--- src/rtl/vga_scan_engine.sv ---
// VGA scan engine: programmable sync timing, scaled framebuffer addressing and
// sync/DE/RGB outputs delay-matched to the framebuffer read latency.
module vga_scan_engine #(
  parameter int          H_ACTIVE   = 640,
  parameter int          H_FP       = 16,
  parameter int          H_SYNC     = 96,
  parameter int          H_BP       = 48,
  parameter int          V_ACTIVE   = 480,
  parameter int          V_FP       = 10,
  parameter int          V_SYNC     = 2,
  parameter int          V_BP       = 33,
  parameter bit          HS_POL     = 1'b0,
  parameter bit          VS_POL     = 1'b0,
  parameter int          FB_W       = 320,
  parameter int          FB_H       = 240,
  parameter int          SCALE_LOG2 = 1,
  parameter int          RD_LAT     = 1,
  parameter int          ADDR_W     = 19,
  parameter logic [11:0] BORDER     = 12'h000
) (
  input  logic              clk,
  input  logic              rst,
  input  logic              pix_ce,
  output logic [ADDR_W-1:0] fb_addr,
  output logic              fb_en,
  input  logic [11:0]       fb_data,
  output logic              hsync,
  output logic              vsync,
  output logic              de,
  output logic [3:0]        vgared,
  output logic [3:0]        vgagreen,
  output logic [3:0]        vgablue,
  output logic              frame_start
);

  localparam int H_TOTAL  = H_ACTIVE + H_FP + H_SYNC + H_BP;
  localparam int V_TOTAL  = V_ACTIVE + V_FP + V_SYNC + V_BP;
  localparam int HW       = $clog2(H_TOTAL);
  localparam int VW       = $clog2(V_TOTAL);
  localparam int H_WIN    = FB_W << SCALE_LOG2;
  localparam int V_WIN    = FB_H << SCALE_LOG2;
  localparam int SMASK    = (1 << SCALE_LOG2) - 1;
  localparam int HS_START = H_ACTIVE + H_FP;
  localparam int VS_START = V_ACTIVE + V_FP;

  localparam int F_ACT = 0;
  localparam int F_WIN = 1;
  localparam int F_HS  = 2;
  localparam int F_VS  = 3;
  localparam int F_FS  = 4;

  logic [HW-1:0]     h_q, h_d;
  logic [VW-1:0]     v_q, v_d;
  logic [ADDR_W-1:0] lineBase_q, lineBase_d;
  logic [ADDR_W-1:0] colOff_q, colOff_d;
  logic [ADDR_W-1:0] fbAddr_q;
  logic              fbEn_q;
  logic [4:0]        flags_q, flags_d;
  logic [4:0]        pipe_q [RD_LAT];
  logic [4:0]        outFlags;
  logic [31:0]       hx, vx;
  logic              hWrap, vWrap, rawActive, rawWindow;
  logic              hsync_q, vsync_q, de_q, fs_q;
  logic [11:0]       rgb_q;

  always_comb begin
    hx        = 32'(h_q);
    vx        = 32'(v_q);
    hWrap     = (hx == H_TOTAL - 1);
    vWrap     = (vx == V_TOTAL - 1);
    rawActive = (hx < H_ACTIVE) && (vx < V_ACTIVE);
    rawWindow = rawActive && (hx < H_WIN) && (vx < V_WIN);
    flags_d   = '0;
    flags_d[F_ACT] = rawActive;
    flags_d[F_WIN] = rawWindow;
    flags_d[F_HS]  = (hx >= HS_START) && (hx < HS_START + H_SYNC);
    flags_d[F_VS]  = (vx >= VS_START) && (vx < VS_START + V_SYNC);
    flags_d[F_FS]  = (hx == 0) && (vx == 0);

    h_d = hWrap ? '0 : h_q + 1'b1;
    v_d = v_q;
    if (hWrap) v_d = vWrap ? '0 : v_q + 1'b1;

    // Column offset steps once per replicated source pixel; line base steps
    // once per replicated source line, so no multiplier is needed.
    colOff_d = colOff_q;
    if (hWrap)
      colOff_d = '0;
    else if ((hx < H_WIN) && ((hx & SMASK) == SMASK))
      colOff_d = colOff_q + 1'b1;

    lineBase_d = lineBase_q;
    if (hWrap) begin
      if (vWrap)
        lineBase_d = '0;
      else if ((vx < V_WIN) && ((vx & SMASK) == SMASK))
        lineBase_d = lineBase_q + ADDR_W'(FB_W);
    end
  end

  // Stage 0: fb_addr/fb_en describe the pixel consumed on this pix_ce edge.
  always_ff @(posedge clk) begin
    if (rst) begin
      h_q        <= '0;
      v_q        <= '0;
      lineBase_q <= '0;
      colOff_q   <= '0;
      fbAddr_q   <= '0;
      fbEn_q     <= 1'b0;
      flags_q    <= '0;
    end else if (pix_ce) begin
      h_q        <= h_d;
      v_q        <= v_d;
      lineBase_q <= lineBase_d;
      colOff_q   <= colOff_d;
      fbEn_q     <= rawWindow;
      if (rawWindow) fbAddr_q <= lineBase_q + colOff_q;
      flags_q    <= flags_d;
    end else begin
      flags_q[F_FS] <= 1'b0;
    end
  end

  always_ff @(posedge clk) begin
    if (rst) begin
      for (int i = 0; i < RD_LAT; i++) pipe_q[i] <= '0;
    end else begin
      pipe_q[0] <= flags_q;
      for (int i = 1; i < RD_LAT; i++) pipe_q[i] <= pipe_q[i-1];
    end
  end

  assign outFlags = pipe_q[RD_LAT-1];

  always_ff @(posedge clk) begin
    if (rst) begin
      hsync_q <= ~HS_POL;
      vsync_q <= ~VS_POL;
      de_q    <= 1'b0;
      fs_q    <= 1'b0;
      rgb_q   <= '0;
    end else begin
      hsync_q <= outFlags[F_HS] ? HS_POL : ~HS_POL;
      vsync_q <= outFlags[F_VS] ? VS_POL : ~VS_POL;
      de_q    <= outFlags[F_ACT];
      fs_q    <= outFlags[F_FS];
      if (!outFlags[F_ACT])
        rgb_q <= '0;
      else if (outFlags[F_WIN])
        rgb_q <= fb_data;
      else
        rgb_q <= BORDER;
    end
  end

  assign fb_addr     = fbAddr_q;
  assign fb_en       = fbEn_q;
  assign hsync       = hsync_q;
  assign vsync       = vsync_q;
  assign de          = de_q;
  assign frame_start = fs_q;
  assign {vgared, vgagreen, vgablue} = rgb_q;

endmodule

--- config.mk ---
export PLATFORM = ihp-sg13g2
export DESIGN_NAME = vga_scan_engine
export DESIGN_NICKNAME = d
export VERILOG_FILES = /design/src/rtl/vga_scan_engine.sv
export SDC_FILE = /design/constraint.sdc
export NUM_CORES = 1
export LEC_CHECK = 0
export BUFFER_PORTS_ARGS = -buffer_cell sg13g2_buf_2
export CORE_UTILIZATION = 30
export DETAILED_ROUTE_END_ITERATION = 8
export HOLD_SLACK_MARGIN = 0.12
export PLACE_DENSITY = 0.5
export SLEW_MARGIN = 10
export SYNTH_ARGS = -nofsm -noshare
export SYNTH_HDL_FRONTEND = slang
export SYNTH_SLANG_ARGS = --single-unit
export TNS_END_PERCENT = 1
--- constraint.sdc ---
create_clock -name clk -period 1.93 [get_ports clk]
set_clock_uncertainty 0.05 [all_clocks]
set_input_delay 0.193 -clock clk [delete_from_list [all_inputs] [get_ports clk]]
set_output_delay 0.193 -clock clk [all_outputs]
set_load 0.1 [all_outputs]
After elaboration in Yosys (flattened, before gate mapping)
Memories as Yosys holds them, arrays and structs flattened.
Index checks and enable logic that the tools add are counted.
{ "op_classes": {"reduce_logical": 19, "n_bitwise": 3, "n_eq_ne": 2, "n_mux": 13, "order_cmp": 6, "add_sub_neg": 5} }
{ "ops": {"columns": ["cell", "count"], "rows": [
  ["19-bit 2-to-1 mux", 4],
  ["10-bit by 1-bit adder with 10-bit output (second input constant)", 2],
  ["10-bit equality test (second input constant)", 2],
  ["10-bit zero test", 2],
  ["10-bit < comparator (second input constant)", 2],
  ["10-bit by 9-bit < comparator with 1-bit output (second input constant)", 2],
  ["10-bit 2-to-1 mux", 2],
  ["19-bit by 1-bit adder with 19-bit output (second input constant)", 1],
  ["19-bit adder", 1],
  ["19-bit by 9-bit adder with 19-bit output (second input constant)", 1],
  ["10-bit >= comparator (second input constant)", 1],
  ["10-bit by 9-bit >= comparator with 1-bit output (second input constant)", 1],
  ["1-bit logical AND", 8],
  ["1-bit 2-to-1 mux", 6],
  ["2-bit AND reduction", 3],
  ["5-bit 2-to-1 mux", 1],
  ["5-bit OR reduction", 1],
  ["2-bit nonzero test", 2],
  ["1-bit NOT", 3],
  ["3-bit AND reduction", 1],
  ["3-bit OR reduction", 1],
  ["2-bit OR reduction", 1]
]} }
{ "totals": {"ram_bits": 5, "output_inout_bits": 36, "mem_count": 1, "ff_bits": 99} }
{ "memory_table": {"columns": ["memory", "depth", "word_bits", "rd", "rd_ports_with_merged_regs", "write_ports", "line_no", "source"], "rows": [
  ["pipe_q", 1, 5, 1, 0, 1, "59", "logic [4:0] pipe_q [RD_LAT];"]
]} }

Depth between registers and ports, before layout
Gate-level depths: netlist of the first run.
{ "logic_depth": {"ltp_word": 5, "ltp_mapped": 10} }

Worst setup path before layout of the first run
Ideal clock, no wire load.
{ "synth_timing": {"path_type": "input port to flip-flop", "from": "in pix_ce", "to": "reg v_q[8]", "path_buffers": 2, "arrival_time_ps": 1320, "path_stages": 9, "setup_time_ps": 120, "setup_slack_ps": 439, "path_cell_list": "buf_16 and4_2 and3_1 buf_8 nand4_1 nor3_2 nand4_1 xor2_1 nor2_2"} }
{ "synth_via": {"elab_chain_len": 1} }
{ "synth_lines": {"columns": ["item", "line_no", "source"], "rows": [
  ["from (decl)", "23", "input logic pix_ce,"],
  ["2-bit AND reduction (no line)", null, null],
  ["to (signal assigned)", "113", "v_q <= v_d;"],
  ["to (decl)", "53", "logic [VW-1:0] v_q, v_d;"]
]} }
No other way between the ends.
A chain may end at the register's enable or synchronous reset.

Worst setup path after layout of the first run
Ends and elaborated chain as after synthesis.

==> summary.md, run 1 <==
| Metric | Value |
|---|---|
| Primary FF master, synth | dfrbpq_1 |
| Mean Syn Cell Area | 16.2 um2 |
| Min Tclk post-route | 1760 ps |
| Critical path class | input port to register |
| Total number of vias | 3910 |
| Largest net degree at the start of global routing | 17 |
| Most frequent cell after synthesis | dfrbpq_1 |
| Postcts setup bufs | 0 |
| Failing checks | max-fanout violations |
| Row count | 45 |
| Core ar. | 0.0296 mm2 |
| WP data required | 2060 ps |
| Reg power frac | 57.4% |
| Worst Setup SP | pix_ce |
| Cell mode on critical path | nand4_1 |
| Antenna-violating nets left | 0 |
| DRC violation count after routing | 0 |
| Crit Path Max Fanout | 8 |
| P_sw | 0.709 mW |
| I/O pin cnt | 51 |
| DRT Metal2 WL | 8410 um |
| Tap cells | 0 |
| P_leak | 1210 nW |
| Pint | 3.98 mW |
| Final setup viols | 0 |
| Setup TNS | 0 ps |
| Initial antenna violation count | 0 |
| CTS Sinks | 95 |
| Synth unique cells | 35 |
| Clock tree buffer depth | 2 |
| Fin. Hold Viols | 0 |
| Max-cap viol count | 0 |
| Worst hold path class | register to register |
| Net Sw Frac | 15.1% |
| Final Hold Slack | 200 ps |
| Cell chain of the critical path | dlygate4sd3_1 -> buf_2 -> and4_2 -> and3_1 -> nand4_1 -> nor3_2 -> nand4_1 -> xor2_1 -> nor2_2 |
| CP Capture Type | register |
| Initial core utilization | 30.9% |
| Register area share after synthesis | 51.0% |
| Initial DRT Pass Iterations | 4 |
| Global-route wire length before repair | 24600 um |
| Area grow syn2layout | 20.8% |
| Worst stage delay on the critical path | 340 ps |
| Cell Area, Synth | 0.00913 mm2 |
| Post-DP HPWL | 12000 um |
| Total CTS buffers | 17 |
| FF+latch count, synth | 95 |
| Antenna cells | 0 |
| DR WL/cell | 21.8 um |
| Max-fanout violation count | 1 |
| Worst setup SP type | input port |
| Hold Startpoint | pipe_q[0][2]$_SDFF_PP0_ |
| Final nets | 735 |
| Top post-synthesis cells by area | dfrbpq_1 (51%), nor2_1 (6.1%), xnor2_1 (5.4%) |
| Worst slew pin tran | 394 ps |
| P per Cell Area | 425 mW/mm2 |
| Share of layout cells above drive strength 1 | 11.0% |
| DR vias/cell | 5.44 |
| Die area | 0.0439 mm2 |
| Vias in the first global route | 3972 |
| Clock latency on the worst-skew pair | 300 ps |
| CP arrival | 1900 ps |
| Gate Count Post-Synth | 564 |
| CP max stage cell | dlygate4sd3_1 |
| Max VDD drop | 0.00799 V |
| Starting DRT DRC Count | 138 |
| CTS tree | done |
| Metal4 wire length | 210 um |
| Post-synth top area share | 51.0% |
| Drt total wl | 15700 um |
| Largest area contributor in the netlist | dfrbpq_1 |
| RSZ-0062 raised after global routing | no |
| Synth Warn # | 1 |
| Commonest cells in the netlist | dfrbpq_1 (95), nor2_1 (77), nand2_1 (61), a21oi_1 (41), xnor2_1 (34) |
| Pins Over Slew Limit | 0 |
| Reg2reg start | lineBase_q[6]$_SDFFE_PP0P_ |
| Metal3 wire length | 7080 um |
| Clock share of power | 39.1% |
| Depth of the CTS H-tree | 4 |
| Fin crit share | 91.4% |
| Worst slew margin | 84.3% |
| Die Height | 209 um |
| Die width | 209 um |
| Share of total power in combinational logic | 3.5% |
| Total gr overflow | 0 |
| Reg clk slew, reported paths | 30 ps |
| Outcome | finished, violations left |
| Maximum clock rate | 567 MHz |
| # port buffers | 50 |
| GRT Util Overall | 4.82% |
| GPL Wtd Cong | 0.492 |
| CTS root buf | buf_8 |
## through the flow
stage          power, mW  cells  setup WS [ps]  utilization, %  cell area [um2]
2_1_floorplan       2.83    658            439               -             9810
3_3_place_gp        2.86    686            237            33.9            10000
3_5_place_dp        2.86    686            203            33.9            10000
4_1_cts             4.74    719            160            37.3            11000
5_1_grt             4.83    719           69.9            37.3            11000
6_report            4.69    719            166            37.3            11000
## kinds of logic after synthesis
family,count (synthesis),synth area share (%)
XOR/XNOR,55,8.75
flip-flops,95,51.0
buffers and inverters,67,5.94
AO/OA/AOI/OAI,79,8.37
multiplexers,3,0.596
other,1,0.0795
AND/OR/NAND/NOR,264,25.3
## sequential cells by signal, summed over array words and instances (netlist names)
signal,cells
flags_q,4
h_q,10
v_q,10
vsync,1
lineBase_q,13
fb_addr,19
colOff_q,19
hsync,1
pipe_q,4
frame_start,1
rgb_q,12
de,1
## per-layer routing
| layer | global-route usage (%) | part of all wire [%] |
|---|---|---|
| Metal5 | 0 | 0.013 |
| Metal2 | 11.7 | 54 |
| Metal3 | 7.96 | 45 |
| Metal4 | 0 | 1.3 |
## power by group through the flow
| stage | sequential [mW] | combinational [mW] | clock, mW |
|---|---|---|---|
| after floorplan | 2.75 | 0.0757 | 0 |
| after global placement | 2.72 | 0.146 | 0 |
| after detailed placement | 2.72 | 0.146 | 0 |
| after CTS | 2.69 | 0.164 | 1.88 |
| after global routing | 2.69 | 0.182 | 1.96 |
| final | 2.69 | 0.165 | 1.83 |
## final timing paths
| kind | to | slack, ps | cells past startpoint |
|---|---|---|---|
| worst max-delay path | v_q[8]$_SDFFE_PP0P_ | 170 | 9 |
| worst min-delay path | hsync$_SDFF_PP1_ | 200 | 1 |
| worst min register to register | hsync$_SDFF_PP1_ | 200 | 1 |
| worst max register to register | lineBase_q[18]$_SDFFE_PP0P_ | 300 | 7 |
## layout by cell type (no fill, tap or decap), types with 4 or more instances in the layout
master         synthesis  final
a22oi_1                6      6
and3_1                 5      5
o21ai_1               24     24
a21o_1                 4      4
buf_16                 1     16
or3_1                  5      5
nand2b_1               9      9
tiehi                  1     95
xor2_1                21     21
nor3_1                23     23
a221oi_1               4      4
xnor2_1               34     34
a21oi_1               41     41
dlygate4sd3_1          0     15
and2_1                14     14
nor2_1                77     77
nand4_1               11     11
or2_1                  6      6
nor4_1                 9      9
buf_2                 12     54
buf_1                 32     21
nor2b_1               12     12
and4_1                 4      4
nand2_1               61     61
dfrbpq_1              95     95
inv_1                 19     20
nand3_1               16     16
## critical path, delay by kind of cell
family,cells,cell delay (ps)
buffers and inverters,2,460
AND/OR/NAND/NOR,6,1100
XOR/XNOR,1,130
## what timing repair did
item / 4_1_cts / 5_1_grt
hold endpoints to repair: 16 / 0
setup endpoints to repair: 0 / 0
gates resized for setup: 0 / 0
hold buffers: 15 / 0
## layout make-up
class                      instances  area (um2)
multi-input combinational        401        3920
tie                               95         689
timing repair buffer              91         902
clock buffer                      17         749
inverter                          19         103
fill                            1880       18500
clock inverter                     1        5.44
sequential                        95        4650
Note: power is estimated with default switching activity, not from simulation.
==> inputs of run 2 (changes only) <==
- ABC_AREA: not set -> 1
- TNS_END_PERCENT: 1 -> 50
==> summary.md, run 2 <==
| Metric | Value |
|---|---|
| Outcome | finished, violations left |
| Failing checks | max-fanout violations |
| RSZ-0062 raised after global routing | no |
| Cell Area, Synth | 0.00849 mm2 |
| Row count | 44 |
| Pre-CTS setup slack | 98.5 ps |
| Total CTS buffers | 17 |
| Final worst setup slack | 266 ps |
| # port buffers | 50 |
| DRC violation count after routing | 0 |
| Post-synthesis compound-gate area fraction | 9.53% |
| Most common cell after layout, fill and taps aside | tiehi |
| Worst setup SP type | register |
| Worst hold path class | input port to register |
| FF+latch area | 0.00466 mm2 |
| WP data required | 2050 ps |
| Metal4 wire length | 74 um |
| Post-layout instance area | 0.0106 mm2 |
| XOR/XNOR Fraction of Synth Area | 2.56% |
| Min Tclk post-route | 1660 ps |
| Pins Over Slew Limit | 0 |
| Initial antenna violation count | 0 |
| Drt total wl | 14700 um |
| GPL Wtd Cong | 0.485 |
| Worst slew pin tran | 392 ps |
| Global-route wire length before repair | 23600 um |
| Starting DRT DRC Count | 138 |
| Max-fanout violation count | 1 |
| Metal3 wire length | 6230 um |
| Antenna cells | 0 |
| Placed Cells | 696 |
| Tap cells | 0 |
| Setup TNS | 0 ps |
| CP Capture Type | register |
| Post-synth top area share | 54.8% |
| DR vias/cell | 5.10 |
| Multi-input gate area | 0.00330 mm2 |
| Largest area contributor in the netlist | dfrbpq_1 |
| DRT Metal2 WL | 8420 um |
| Die width | 203 um |
| Max-cap viol count | 0 |
| Initial DRT Pass Iterations | 4 |
| I/O pin cnt | 51 |
| Primary FF master, synth | dfrbpq_1 |
| CTS Sinks | 95 |
| Maximum clock rate | 601 MHz |
| Clock latency on the worst-skew pair | 300 ps |
| Area after DPL | 0.00966 mm2 |
| Reg clk slew, reported paths | 30 ps |
| Highest-count cells in the layout ignoring fill and taps | tiehi (95), dfrbpq_1 (94), nand2_1 (85) |
| Fin crit share | 86.2% |
| Vias in the first global route | 3768 |
| Share of layout cells above drive strength 1 | 14.0% |
| Largest family of logic cells by synthesized area | simple AND/OR/NAND/NOR gates |
| Commonest cells in the netlist | dfrbpq_1 (95), nand2_1 (85), inv_1 (69), nor2_1 (56), a21oi_1 (37) |
| R2R Setup Slk | 270 ps |
| Mean Syn Cell Area | 15.5 um2 |
| Crit Path Max Fanout | 6 |
| Die Height | 203 um |
| Synth unique cells | 30 |
| P_leak | 1130 nW |
| Post-DP HPWL | 11600 um |
| Mux contribution to synthesized area | 0% |
| CP arrival | 1780 ps |
| Core ar. | 0.0279 mm2 |
| Synth Warn # | 1 |
| CTS root buf | buf_8 |
| Largest net degree at the start of global routing | 17 |
| Post-Layout Cell Count | 729 |
| Final setup viols | 0 |
| Register area share after synthesis | 54.8% |
| Total gr overflow | 0 |
| Most frequent cell after synthesis | dfrbpq_1 |
| Total number of vias | 3717 |
| Final nets | 745 |
| Area grow syn2layout | 25.3% |
| Depth of the CTS H-tree | 4 |
| CTS tree | done |
| Simple-gate share of the synthesized area | 26.7% |
| Critical path class | register to register |
| Worst slew margin | 84.4% |
| FF+latch count, synth | 95 |
| Die area | 0.0413 mm2 |
| Fin. Hold Viols | 0 |
| FILL cells | 1768 |
| Final Util | 38.2% |
| Gate Count Post-Synth | 548 |
| GRT Util Overall | 5.01% |
| Clock tree buffer depth | 2 |
| Antenna-violating nets left | 0 |
| Top post-synthesis cells by area | dfrbpq_1 (55%), nand2_1 (7.3%), nor2_1 (4.8%) |
| Initial core utilization | 30.5% |
| Max VDD drop | 0.00771 V |
| DR WL/cell | 20.2 um |
| P per Cell Area | 449 mW/mm2 |
[run 2: cell count changes after synthesis, moves of 14 or more]
cell     previous run  this run
inv_1              19        69
nor2b_1            12        26
xor2_1             21         7
xnor2_1            34         8
buf_1              32        14
nor2_1             77        56
nand2_1            61        85
[run 2: through the flow]
step	power [mW]	hold slack, ps
3_5_place_dp	2.95	186
4_1_cts	4.82	172
6_report	4.77	182
5_1_grt	4.92	199
3_3_place_gp	2.95	186
2_1_floorplan	2.90	181
[run 2: timing repair]
item / in CTS / in global routing
endpoints found under the hold margin: 16 / 0
resized for setup: 0 / 2
setup endpoints to repair: 0 / 10
hold buffers: 13 / 0
setup buffers: 0 / 2
[run 2: where the power goes]
group          internal [mW]  total, mW  switching (mW)
Combinational         0.0605      0.233           0.172
Sequential              2.70       2.71          0.0106
Clock                   1.24       1.83           0.589
Total                   4.00       4.77           0.771
[run 2: cells by family (layout without fill, tap and decap cells)]
family / Yosys count / count (layout)
other: 1 / 95
xor gates and xnor gates: 15 / 15
buffers and inverters: 90 / 177
AOI/OAI and AO/OA: 83 / 83
and+or+nand+nor: 264 / 264
DFF: 95 / 95
[run 2: final cells by class]
type / count / share of cell area [%]
multi-input combinational: 362 / 31.0
clock inverter: 1 / 0.0511
timing repair buffer: 85 / 7.79
tie: 95 / 6.48
inverter: 74 / 3.90
sequential: 95 / 43.7
clock buffer: 17 / 7.04
[run 2: path summary, 6_finish.rpt]
path / cells past startpoint / start / to
max reg2reg: 16 / h_q[0]$_SDFFE_PP0P_ / v_q[9]$_SDFFE_PP0P_
min reg2reg: 1 / pipe_q[0][3]$_SDFF_PP0_ / vsync$_SDFF_PP1_
max: 16 / h_q[0]$_SDFFE_PP0P_ / v_q[9]$_SDFFE_PP0P_
min: 3 / rst / lineBase_q[8]$_SDFFE_PP0P_
[run 2: layer usage]
metal   vias up  part of all wire, %  GRT usage [%]
Metal5        -                    0              0
Metal4        0                 0.50              0
Metal3       23                   42           7.79
Metal2     1567                   57           12.8
Metal1     2127                    -              -
[run 2: critical path, cell delays in order (launching register included)]
cell      delay, ps
dfrbpq_1        240
nand2_2          80
inv_2            40
nand2_2          60
nor2b_2          70
nand2_2          70
nor2_2          100
nand2_2         120
nor4_2          170
nand2_2          90
nor2b_2          80
nand2_2          60
nor2b_2          80
nand2_2          70
inv_2            40
nor2_1           40
nor3_2           60
==> inputs of run 3 (changes only) <==
- clock period: 1.93 -> 1.6 ns (I/O delays scaled with it)
==> summary.md, run 3 (synthesis gave the netlist of run 2 again) <==
| Metric | Value |
|---|---|
| Initial DRT Pass Iterations | 4 |
| Row count | 44 |
| Failing checks | max-fanout violations |
| Depth of the CTS H-tree | 4 |
| CTS tree | done |
| P per Cell Area | 520 mW/mm2 |
| Final nets | 795 |
| Min Tclk post-route | 1530 ps |
| Critical path class | register to register |
| GRT Util Overall | 5.14% |
| DR WL/cell | 20.1 um |
| Vias in the first global route | 3945 |
| Global-route wire length before repair | 24200 um |
| Clock tree buffer depth | 2 |
| Crit Path Max Fanout | 4 |
| Pins Over Slew Limit | 0 |
| Clock share of power | 38.3% |
| Reg power frac | 56.7% |
| Worst Setup SP | h_q[8]$_SDFFE_PP0P_ |
| Maximum clock rate | 655 MHz |
| Antenna-violating nets left | 0 |
| Antenna cells | 0 |
| CP arrival | 1650 ps |
| Share of total power in combinational logic | 5.0% |
| Worst r2r dst | colOff_q[12]$_SDFFE_PP0P_ |
| Final Hold Slack | 195 ps |
| CP Capture Type | register |
| RSZ-0062 raised after global routing | yes |
| DR vias/cell | 5.14 |
| Pint | 4.83 mW |
| FILL cells | 1761 |
| Core ar. | 0.0279 mm2 |
| Reg clk slew, reported paths | 30 ps |
| GPL Wtd Cong | 0.484 |
| Max-fanout violation count | 1 |
| Total number of vias | 4001 |
| Fin. Hold Viols | 0 |
| P_sw | 0.934 mW |
| Total CTS buffers | 17 |
| WP data required | 1720 ps |
| Placed Cells | 729 |
| Max-cap viol count | 0 |
| # port buffers | 50 |
| P_leak | 1100 nW |
| Most common cell after layout, fill and taps aside | tiehi |
| Register-to-Register Path Depth | 13 |
| Area grow syn2layout | 30.6% |
| Drt total wl | 15600 um |
| Tap cells | 0 |
| Post-DP HPWL | 11900 um |
| CTS root buf | buf_8 |
| Initial antenna violation count | 0 |
| I/O pin cnt | 51 |
| Hold path depth | 1 |
| Largest net degree at the start of global routing | 17 |
| Highest-count cells in the layout ignoring fill and taps | tiehi (95), dfrbpq_1 (88), nand2_1 (79) |
| Starting DRT DRC Count | 152 |
| Final setup viols | 0 |
| CTS Sinks | 95 |
| Net Sw Frac | 16.2% |
| Share of layout cells above drive strength 1 | 16.3% |
| DRC violation count after routing | 0 |
| Worst slew margin | 90.7% |
| Initial core utilization | 30.5% |
| Max VDD drop | 0.0112 V |
| Clock latency on the worst-skew pair | 300 ps |
| Worst Hold End | vsync$_SDFF_PP1_ |
| Reg2reg start | h_q[8]$_SDFFE_PP0P_ |
| Hold Startpoint | pipe_q[0][3]$_SDFF_PP0_ |
| Worst hold path class | register to register |
| Post-Layout Cell Count | 779 |
| Outcome | finished, violations left |
| Die Height | 203 um |
| Die area | 0.0413 mm2 |
| Die width | 203 um |
| Worst slew pin tran | 234 ps |
| R2R Setup Slk | 70 ps |
| Total gr overflow | 0 |
| Worst setup SP type | register |
| Fin crit share | 95.5% |
## run 3: changes by cell type in the layout (fill, tap and decap cells not counted)
cell / before / now
buf_2: 52 / 57
dfrbpq_1: 94 / 88
inv_1: 70 / 67
nor2_2: 9 / 12
buf_1: 20 / 64
nor2_1: 55 / 52
nor3_1: 36 / 34
inv_2: 4 / 7
nand2_2: 11 / 17
nor3_2: 2 / 4
dlygate4sd3_1: 13 / 14
nand2_1: 85 / 79
dfrbpq_2: 1 / 7
## run 3: worst max path at each step
| stage | slack (ps) | cells past startpoint | to |
|---|---|---|---|
| finish | 70 | 13 | colOff_q[12]$_SDFFE_PP0P_ |
| global route | -30 | 15 | colOff_q[12]$_SDFFE_PP0P_ |
| CTS | 10 | 14 | lineBase_q[18]$_SDFFE_PP0P_ |
| detailed placement | -0.5 | 14 | lineBase_q[18]$_SDFFE_PP0P_ |
| global placement | 50 | 15 | colOff_q[12]$_SDFFE_PP0P_ |
| floorplan | 140 | 16 | v_q[9]$_SDFFE_PP0P_ |
## run 3: repair_timing
item,in CTS,in global routing
hold endpoints to repair,23,0
gates resized for setup,1,23
pin swaps,0,14
setup endpoints to repair,1,13
hold buffers,14,0
setup buffers,0,18
## run 3: layer usage
layer   wire length [um]  GRT usage, %
Metal5                 0             0
Metal2              8600          12.8
Metal4               317             0
Metal3              6710          8.23
## run 3: through the flow
stage                     setup slack, ps  setup TNS [ps]  utilization [%]  instance area [um2]  total power, mW
after global routing                -30.0           -85.4             39.8                11100             5.95
after floorplan                       140               0                -                 9180             3.49
final                                72.2               0             39.8                11100             5.77
after global placement               52.6               0             35.5                 9900             3.56
after detailed placement           -0.455          -0.455             35.5                 9900             3.56
after CTS                            11.9               0             39.1                10900             5.83
## run 3: layout make-up
class,instances,area [um2],share of cell area [%]
flip-flops and latches,95,4670,42.1
multi-input cells,362,3350,30.2
repair buffers,135,1210,10.9
clock buffers,17,749,6.76
tie cells,95,689,6.22
inverters,74,421,3.80
clock inverters,1,5.44,0.0491
## run 3: power groups by stage
stage	clock, mW	sequential [mW]	combinational, mW
finish	2.21	3.27	0.290
global route	2.36	3.27	0.315
CTS	2.28	3.27	0.288
detailed placement	0	3.30	0.267
global placement	0	3.30	0.267
floorplan	0	3.41	0.0867
## run 3: worst max-delay path, stage by stage (launching register included)
cell	delay (ps)
dfrbpq_2	200
nand2_2	70
inv_1	60
nand4_1	120
nor2_2	130
buf_2	110
nor2_2	60
nor2_2	80
nand2_2	70
nor2_2	90
nand2_2	80
nor3_2	120
o21ai_1	80
nor2b_1	90
